--- src/rtl/pwm_generator.sv ---
// 16-pin PWM generator with a shared, period-buffered 8-bit duty cycle.
// Each pin is forced low, held high, or driven by the PWM level.
module pwm_generator #(
  parameter int unsigned PRESCALE = 13
) (
  input  logic        clk,
  input  logic        rst_n,
  input  logic [15:0] en_out,
  input  logic [15:0] en_pwm,
  input  logic [7:0]  duty,
  output logic [15:0] pwm_out,
  output logic        period_start
);

  localparam logic [15:0] LAST = 16'(PRESCALE - 1);

  logic [15:0] prescaler;
  logic [7:0]  cnt;
  logic [7:0]  duty_shadow;
  logic        tick;
  logic        wrap;
  logic        wrap_q;
  logic        lvl;
  logic [15:0] pins;

  assign tick = (prescaler == LAST);
  assign wrap = tick && (cnt == 8'hFF);

  // Full-scale duty must not drop for the cnt==255 step.
  assign lvl  = (duty_shadow == 8'hFF) || (cnt < duty_shadow);
  assign pins = en_out & (~en_pwm | {16{lvl}});

  always_ff @(posedge clk or negedge rst_n) begin
    if (!rst_n) begin
      prescaler    <= '0;
      cnt          <= '0;
      duty_shadow  <= '0;
      wrap_q       <= 1'b0;
      pwm_out      <= '0;
      period_start <= 1'b0;
    end else begin
      prescaler <= tick ? '0 : prescaler + 16'd1;
      if (tick) cnt <= cnt + 8'd1;
      if (wrap) duty_shadow <= duty;
      wrap_q  <= wrap;
      pwm_out <= pins;
      // Two stages so the pulse lines up with the first pin value of a period.
      period_start <= wrap_q;
    end
  end

endmodule

--- config.mk ---
export PLATFORM = asap7
export DESIGN_NAME = pwm_generator
export DESIGN_NICKNAME = d
export VERILOG_FILES = /design/src/rtl/pwm_generator.sv
export SDC_FILE = /design/constraint.sdc
export NUM_CORES = 1
export LEC_CHECK = 0
export BUFFER_PORTS_ARGS = -buffer_cell BUFx2_ASAP7_75t_R
export CORE_MARGIN = 1
export CORE_UTILIZATION = 25
export CORNER = TC
export CTS_CLUSTER_DIAMETER = 10
export DETAILED_ROUTE_END_ITERATION = 8
export MAX_ROUTING_LAYER = M5
export PLACE_DENSITY = 0.51
export SETUP_SLACK_MARGIN = 20.0
export SYNTH_ARGS = -nofsm -noshare
export SYNTH_HDL_FRONTEND = slang
export SYNTH_SLANG_ARGS = --single-unit
--- constraint.sdc ---
# times in ps, capacitances in fF
create_clock -name clk -period 670 [get_ports clk]
set_clock_uncertainty 20 [all_clocks]
set_input_delay 33.5 -clock clk [delete_from_list [all_inputs] [get_ports clk]]
set_output_delay 33.5 -clock clk [all_outputs]
set_load 0.5 [all_outputs]
Word level (Yosys, flattened, before mapping) --
Index checks and enable logic that the tools add are counted.
Cells by class: add/sub/neg operators 2, magnitude comparators 1, equality and inequality tests 3, muxes and demuxes 1, bitwise logic cells 3, reduce and logical (&&, ||, !) cells 2
Operators with widths (number):
- 16-bit by 1-bit adder with 16-bit output (second input constant) | 1
- 16-bit bitwise AND | 1
- 16-bit by 4-bit == test with 1-bit output (second input constant) | 1
- 8-bit == test (second input constant) | 2
- 16-bit 2-to-1 mux | 1
- 16-bit NOT | 1
- 16-bit OR | 1
- 8-bit by 1-bit adder with 8-bit output (second input constant) | 1
- 8-bit less-than comparator | 1
- 1-bit logical AND | 1
- 1-bit logical OR | 1
Word-level totals: register bits after elaboration 50, input port bits 42, logic and storage cells 18

Logic depth before layout (Yosys ltp) --
Gate-level depths: netlist of the first run.
depth after elaboration 4, depth in mapped cells 7, gate-level depth less buffers 5

Least setup slack after synthesis of the first run --
OpenSTA, ideal clock, no wires.
path kind flip-flop to flip-flop, start register prescaler[0], end register prescaler[15], library setup time 18.9 ps, data arrival time 330.9 ps, slack 300.2 ps, cell stages (with the launch flop) 6, clock period less this slack 369.8 ps, cell sequence DFFASRHQNx1 > OR5x1 > OR5x1 > OR5x1 > OR3x1 > XOR2x2
On the way: cells in the longest elaborated chain, start to end 2, elaborated cells on any way between the ends 3, classes of those cells 1 x add/sub; 1 x eq/ne; 1 x mux
Ends and longest elaborated chain:
- from (decl) | line 17 | logic [15:0] prescaler;
- from (signal assigned) | line 42 | prescaler <= tick ? '0 : prescaler + 16'd1;
- 16-bit by 1-bit adder with 16-bit output / 16-bit by 4-bit == test with 1-bit output (equally long branches) | line 42, 26
- 16-bit 2-to-1 mux * | line 42
Every way passes the cells marked *; elsewhere a longest branch is shown, timed or not. A chain may end at the register's enable or synchronous reset.

Worst setup path after layout of the first run --
Same ends and word-level chain as after synthesis.

==> results of run 1 <==
==> through the flow <==
stage                     hold WS (ps)  utilization [%]  instance area, sq um  power (mW)  setup WS (ps)
final                             5.13             34.8                  52.3       0.122            284
after global placement            26.9             31.1                  46.8      0.0726            292
after global routing              3.17             34.8                  52.3       0.128            275
after CTS                         3.52             34.8                  52.3       0.124            283
after detailed placement          27.7             31.1                  46.8      0.0726            288
after floorplan                  -7.66                -                  40.7      0.0644            300
==> registers in the layout, indices dropped and copies added, names as in the netlist <==
signal        cells
prescaler        16
pwm_out          16
cnt               8
duty_shadow       8
period_start      1
wrap_q            1
==> power groups by stage <==
stage,logic [mW],registers (mW),clock network [mW]
after floorplan,0.00698,0.0575,0
after global placement,0.0151,0.0575,0
after detailed placement,0.0151,0.0575,0
after CTS,0.0214,0.0557,0.0470
after global routing,0.0229,0.0557,0.0495
final,0.0213,0.0557,0.0454
==> cells in the final DEF, fill, tap and decap left out, drive strengths merged <==
master       n
BUF        129
DFFASRHQN   50
TIEHI       50
INV         46
AND3        34
AOI221      16
XOR2        12
NAND2       11
OR3         10
AND2         9
OA21         9
XNOR2        7
OAI21        6
OR4          6
OR5          5
OR2          4
NOR2         3
AND4         3
OA211        3
NAND3        2
OA22         2
AO22         1
AOI21        1
==> layer usage <==
metal	vias up	part of all wire, %	wire (um)
M1	1134	-	-
M2	1499	41	300
M3	94	49	358
M4	28	6.7	49
M5	0	2.9	21
M6	0	0	0
M7	-	0	0
==> worst register-to-register path, delay by kind of cell, from the launching register on <==
family,cells,stage delay [ps]
flops,1,81
xor+xnor,1,34
simple gates,4,235
==> final cells by class <==
class | instances | area [sq um] | share of cell area [%]
Clock inverter | 2 | 0.160 | 0.307
Inverter | 44 | 1.92 | 3.68
Multi-Input combinational cell | 144 | 16.9 | 32.3
Tie cell | 50 | 2.19 | 4.19
Timing Repair Buffer | 123 | 8.97 | 17.2
Sequential cell | 50 | 19.0 | 36.3
Clock buffer | 6 | 0.583 | 1.12
Tap cell | 90 | 2.62 | 5.02
==> final timing paths <==
| path | startpoint | to | slack [ps] | cells after the start |
|---|---|---|---|---|
| min in group asynchronous | rst_n | pwm_out[5] | 10 | 2 |
| max | prescaler[0] | prescaler[15] | 284 | 5 |
| min reg2reg | wrap_q | period_start | 26 | 1 |
| max in group asynchronous | rst_n | duty_shadow[2] | 578 | 2 |
| min | en_pwm[14] | pwm_out[14] | 5 | 4 |
| max reg2reg | prescaler[0] | prescaler[15] | 284 | 5 |
==> logic make-up (layout without fill, tap and decap cells) <==
kind of cell	Yosys count	after routing	share of synthesized area, %
simple gates	87	87	20.8
buf+inv	55	175	7.07
flops	50	50	49.1
compound gates	38	38	15.0
xor+xnor	19	19	7.90
other cells	1	50	0.113
==> timing repair <==
| action | CTS | global route |
|---|---|---|
| hold endpoints to repair | 33 | 0 |
| hold buffers | 65 | 0 |
| gates resized for setup | 0 | 0 |
==> reports/metrics.yaml, run 1 <==
status: "complete, no violations"
synth.most_common_cell: "DFFASRHQNx1"
drv_slew: 0
hold_violations: 0
finalNonFillerCells: 509
dp_cells: 436
clkPwrFrac_pct: 37.1
synth_seq_area_share_pct: 49.1
clock_sinks: 50
detail_route.wl_per_cell_um: 1.43
gp_congestion: 0.538
drt_iter0_drc: 51
setup_viol: 0
synth-seq-cells: 50
yosys-top-cells-area: "DFFASRHQNx1 (49%), AOI221x1 (8.5%), AND3x1 (7.7%), INVx1 (5.0%), XOR2x2 (5.0%)"
synth_top_area_cell: "DFFASRHQNx1"
grtUsagem3_pct: 9.02
criticalPathCategory: "register to register"
initial_utilization_pct: 25.7
crit_arrival_ps: 409
cts_setup_buffers: 0
ios: 59
maxSlewHeadroom_pct: 31.3
top_usage_layer: "M2"
crit_fanout: 6
drive_gt1_share_pct: 42.2
p_sw_share_pct: 31.8
fmax_mhz: 2590
synthesis.area_sq_um: 38.6
dpl.hpwl_um: 522
power.leakage_nw: 36.6
die_h_um: 14.4
num_vias: 2755
grt_pass1_wl_um: 1220
ys.flop_type: "DFFASRHQNx1"
drc: 0
antenna_cells: 0
p_switching_uw: 38.9
cpPeakStageDelay_ps: 81
cts_tree: "built"
end_kind: "register"
m2_usage_pct: 9.70
ant_nets: 0
tns_ps: 0
crit_path_cell_trace: "OR5x1, OR5x1, OR5x1, OR3x1, XOR2x2"
grt.overflow.total: 0
track_usage_pct: 5.75
cp_slowest_cell: "DFFASRHQNx1"
rsz0062_at_grt: "false"
vias_per_cell: 5.41
clk_pin_slew_ps: 28
m4_usage_pct: 1.59
synth_commonest_cells: "DFFASRHQNx1 (50), INVx1 (44), AND3x1 (34), AOI221x1 (16), XOR2x2 (12)"
cts-htree-levels: 2
portBuffers: 58
synth.avg_cell_area_sq_um: 0.154
cp.required_ps: 693
drt-pass1-iter-count: 4
core_area_sq_um: 150
seq_power_share_pct: 45.5
synth_top_area_share_pct: 49.1
hold_path.class: "primary input to register"
fillers: 769
placementRows: 45
synthCells: 250
area_growth_pct: 35.4
ys.warnings.count: 1
worst_setup_path_start_kind: "register"
fin_nets: 460
worst_pin_slew_ps: 220
synth_cell_types: 23
cp_top_family: "simple AND/OR/NAND/NOR gates"
p_per_area_nw_per_um2: 2340
path_buf_inv: 0
cts-root-buf: "BUFx4"
intPower_uw: 83.5
grt_max_degree: 51
crit_top_cell: "OR5x1"
period_minus_slack_ps: 386
clk_latency_ps: 58
grt_pass1_vias: 2711
fp.dieW_um: 14.4
cts_made_buffers: 5
comb_power_share_pct: 17.4
wl_um: 729
maxCapViolCount: 0
dieArea_sq_um: 208
ir_worst_vdd_mv: 0.719
period_share_pct: 57.6
synthArstFlopShare_pct: 100
clock_path_buffers: 2
Power figures use the tool's default switching activity.
==> inputs of run 2 (changes only) <==
PLACE_DENSITY = 0.53   (was 0.51)
clock period = 312 ps   (was 670 ps; I/O delays follow)
==> run 2 against run 1 <==
The flow now finishes with violations (negative hold slack); flip-flop and latch count is the same; power rose by 140%; hold slack worse by 5.6 ps; global-route usage up 0.67 points; die area is the same; critical endpoint unchanged; largest cell class unchanged.
==> reports/metrics.yaml, run 2 (same netlist as run 1, synthesis figures left out) <==
final_cell_mix: "BUFx2 (179), DFFASRHQNx1 (50), TIEHIx1 (50)"
wl_um: 820
fmax_mhz: 3300
crit_fanout: 2
worst_setup_path_start_kind: "register"
cts_made_buffers: 5
antenna_cells: 0
criticalPathCategory: "register to register"
track_usage_pct: 6.41
worst_pin_slew_ps: 136
fin_nets: 547
dieArea_sq_um: 208
power.leakage_nw: 47.5
power.total_uw: 297
area_growth_pct: 54.1
drt-m2-wl_um: 339
drv_slew: 0
crit_arrival_ps: 327
setup_viol: 0
cts-root-buf: "BUFx4"
violations: "negative hold slack"
die_h_um: 14.4
period_minus_slack_ps: 303
end_kind: "register"
hold_violations: 1
num_vias: 3244
drt_iter0_drc: 54
cp.required_ps: 336
p_per_area_nw_per_um2: 4990
core_area_sq_um: 150
drive_gt1_share_pct: 52.4
clock_sinks: 50
drc: 0
cts-htree-levels: 2
grt_max_degree: 33
fin_hold_ws_ps: -0.510
finalNonFillerCells: 596
r2r_cells: 5
ant_nets: 0
cts_tree: "built"
dp_cells: 456
place_ws_ps: 13.1
clock_path_buffers: 2
rsz0062_at_grt: "true"
maxSlewHeadroom_pct: 57.6
clk_pin_slew_ps: 29
drt-pass1-iter-count: 3
grt.overflow.total: 0
grt_pass1_vias: 3080
placementRows: 45
fillers: 716
gp_congestion: 0.559
period_share_pct: 97.1
final-seq-area_sq_um: 19.0
ir_worst_vdd_mv: 1.66
dpl.hpwl_um: 557
fp.dieW_um: 14.4
final_common_cell: "BUFx2"
clk_latency_ps: 60
hold_path.class: "primary input to register"
setup_ws_ps: 8.96
initial_utilization_pct: 25.7
reg_top3: "prescaler: 16 flops, pwm_out: 16 flops"
worstHoldPathCells: 6
detail_route.wl_per_cell_um: 1.38
vias_per_cell: 5.44
grt_pass1_wl_um: 1380
maxCapViolCount: 0
wl_m4_um: 52
status: "finished, violations left"
multi_input_area_sq_um: 17.0
ios: 59
postLayoutCoreUtil_pct: 39.6
wl_m3_um: 402
portBuffers: 58
==> run 2: area by class of cell <==
class	instances	area share, %
clock buffer	7	1.55
clock inverter	1	0.123
inverter	44	3.24
multi-input combinational	145	28.6
sequential	50	31.9
tap	90	4.42
tie	50	3.68
timing repair buffer	209	26.6
==> run 2: what timing repair did <==
item / CTS / global route
setup buffers: 1 / 9
gates cloned: 0 / 1
hold buffers: 101 / 20
resized for setup: 2 / 0
hold endpoints to repair: 74 / 20
endpoints found under the setup margin: 14 / 16
pin swaps: 3 / 7
==> run 2: per-stage QoR <==
step	hold WS (ps)	TNS, ps	cell area, sq um
finish	-0.510	0	59.4
global route	0.0172	0	59.4
CTS	-11.8	0	57.1
detailed placement	18.4	0	48.6
global placement	18.5	0	48.6
floorplan	-25.6	-64.0	40.9
==> run 2: path summary, 6_finish.rpt <==
check / start / end / slack [ps]
worst max-delay path: prescaler[4] / prescaler[15] / 9
worst min-delay path: en_out[13] / pwm_out[13] / -0.5
worst max register to register: prescaler[4] / prescaler[15] / 9
worst min register to register: wrap_q / period_start / 24
max in group asynchronous: rst_n / prescaler[3] / 220
min in group asynchronous: rst_n / cnt[5] / 9
==> run 2: where the power goes <==
| part | total, mW | switching, mW | internal [mW] |
|---|---|---|---|
| Sequential | 0.120 | 0.000889 | 0.119 |
| Clock | 0.119 | 0.0621 | 0.0573 |
| Combinational | 0.0579 | 0.0235 | 0.0343 |
| Total | 0.297 | 0.0865 | 0.210 |
==> run 2: metal layers <==
layer	vias to the layer above	GRT usage [%]	part of all wire [%]
M1	1310	-	-
M2	1770	11.2	41
M3	133	9.94	49
M4	31	1.50	6.3
M5	0	1.36	3.2
M6	0	-	0
M7	-	-	0
==> run 2: critical path: stages, from the launching register on <==
cell and delay (ps):
DFFASRHQNx1 64, OR5x1 53, OR5x1 43, OR5x1 44, OR3x1 31, XOR2x2 33
==> inputs of run 3 (changes only) <==
CORE_UTILIZATION = 50   (was 25)
PLACE_DENSITY = 0.84   (was 0.53)
==> run 3 against run 2 <==
The flow finishes with violations (negative hold slack, negative setup slack); non-clock buffer count is 18 higher; core utilization is 40 points higher; sequential power hardly changed; combinational power is 12% higher; global-route usage is 7.2 points higher; critical path depth stayed put; worst setup slack worse by 9.9 ps; via count is 15% higher.
==> reports/metrics.yaml, run 3 (same netlist as run 1, synthesis figures left out) <==
cts-htree-levels: 2
setup_ws_ps: -0.988
final-seq-area_sq_um: 19.0
ant_nets: 0
wl_um: 1190
power.leakage_nw: 50.3
grt_max_degree: 51
grt.overflow.total: 0
crit_fanout: 2
initial_utilization_pct: 51.0
cts_made_buffers: 5
maxSlewHeadroom_pct: 28.4
detail_route.wl_per_cell_um: 2.02
fin_hold_ws_ps: -2.48
final_cell_mix: "BUFx2 (196), DFFASRHQNx1 (50), TIEHIx1 (50)"
grt_pass1_wl_um: 1510
multi_input_area_sq_um: 16.9
worst_pin_slew_ps: 229
clock_path_buffers: 2
grt_pass1_vias: 3259
dpl_cell_area_sq_um: 47.7
vias_per_cell: 6.34
hold_violations: 2
cts_tree: "built"
setup_viol: 1
violations: "negative hold slack, negative setup slack"
cts-root-buf: "BUFx2"
crit_start: "prescaler[1]"
core_area_sq_um: 75.6
gp_congestion: 0.533
dpl.hpwl_um: 527
period_share_pct: 100
end_kind: "register"
fin_nets: 564
reg_top3: "prescaler: 16 flops, pwm_out: 16 flops"
finalNonFillerCells: 587
fp.dieW_um: 10.8
dieArea_sq_um: 116
ir_worst_vdd_mv: 2.81
portBuffers: 58
postLayoutCoreUtil_pct: 79.4
final_common_cell: "BUFx2"
drt-pass1-iter-count: 4
crit_arrival_ps: 334
power.total_uw: 273
num_vias: 3719
clk_latency_ps: 59
dp_cells: 428
maxCapViolCount: 0
r2r_start: "prescaler[1]"
criticalPathCategory: "register to register"
cp.required_ps: 333
period_minus_slack_ps: 313
placementRows: 32
track_usage_pct: 13.6
rsz0062_at_grt: "true"
drc: 0
finalInstanceArea_sq_um: 60.0
area_growth_pct: 55.6
die_h_um: 10.8
fillers: 269
clk_pin_slew_ps: 56
clock_sinks: 50
drv_slew: 0
antenna_cells: 0
drt_iter0_drc: 85
hold_path.class: "primary input to asynchronous set/reset pin"
ios: 59
status: "finished, violations left"
fmax_mhz: 3200
worst_setup_path_start_kind: "register"
p_per_area_nw_per_um2: 4540
drive_gt1_share_pct: 54.7
==> run 3: critical path: stages, from the launching register on <==
cell and delay (ps):
DFFASRHQNx1 69, OR5x1 53, OR5x1 43, OR5x1 45, OR3x1 33, XOR2x2 34
==> run 3: where the power goes <==
group	total, mW	leakage (nW)	switching (mW)	internal, mW
registers	0.119	7.63	0.00134	0.118
logic	0.0650	42.0	0.0285	0.0365
clock network	0.0882	0.622	0.0666	0.0216
total	0.273	50.3	0.0964	0.176
==> run 3: final cells by class <==
cell class              count  area share [%]
clock inverters             3           0.413
tie cells                  50            3.64
clock buffers               5           0.607
repair buffers            227            29.2
flip-flops and latches     50            31.6
multi-input cells         144            28.2
inverters                  44            3.23
well taps                  64            3.11
==> run 3: path summary, 6_finish.rpt <==
| kind | endpoint | slack, ps | cells after the start |
|---|---|---|---|
| setup / recovery | prescaler[15] | -1 | 5 |
| hold reg to reg | period_start | 28 | 1 |
| setup reg to reg | prescaler[15] | -1 | 5 |
| max in group asynchronous | cnt[0] | 218 | 3 |
| min in group clk | pwm_out[13] | 0.5 | 6 |
| hold / removal | pwm_out[9] | -2 | 3 |
==> run 3: routing by layer <==
| layer | vias up | wire length, um | GRT usage [%] |
|---|---|---|---|
| M7 | - | 0 | - |
| M6 | 0 | 0 | - |
| M5 | 0 | 72 | 3.67 |
| M4 | 55 | 126 | 2.28 |
| M3 | 351 | 664 | 25.2 |
| M2 | 1971 | 324 | 19.1 |
| M1 | 1342 | - | - |
==> run 3: through the flow <==
| step | setup TNS [ps] | worst slack [ps] |
|---|---|---|
| floorplan | -64.0 | -39.5 |
| global placement | 0 | 16.0 |
| detailed placement | 0 | 12.8 |
| CTS | 0 | 4.51 |
| global route | -4.26 | -4.26 |
| finish | -0.988 | -0.988 |
==> run 3: timing repair <==
item | 4_1_cts | 5_1_grt
cloned | 0 | 4
setup buffers | 3 | 11
hold buffers | 102 | 31
hold endpoints to repair | 74 | 17
pin swaps | 5 | 26
setup endpoints to repair | 14 | 31
resized for setup | 2 | 14
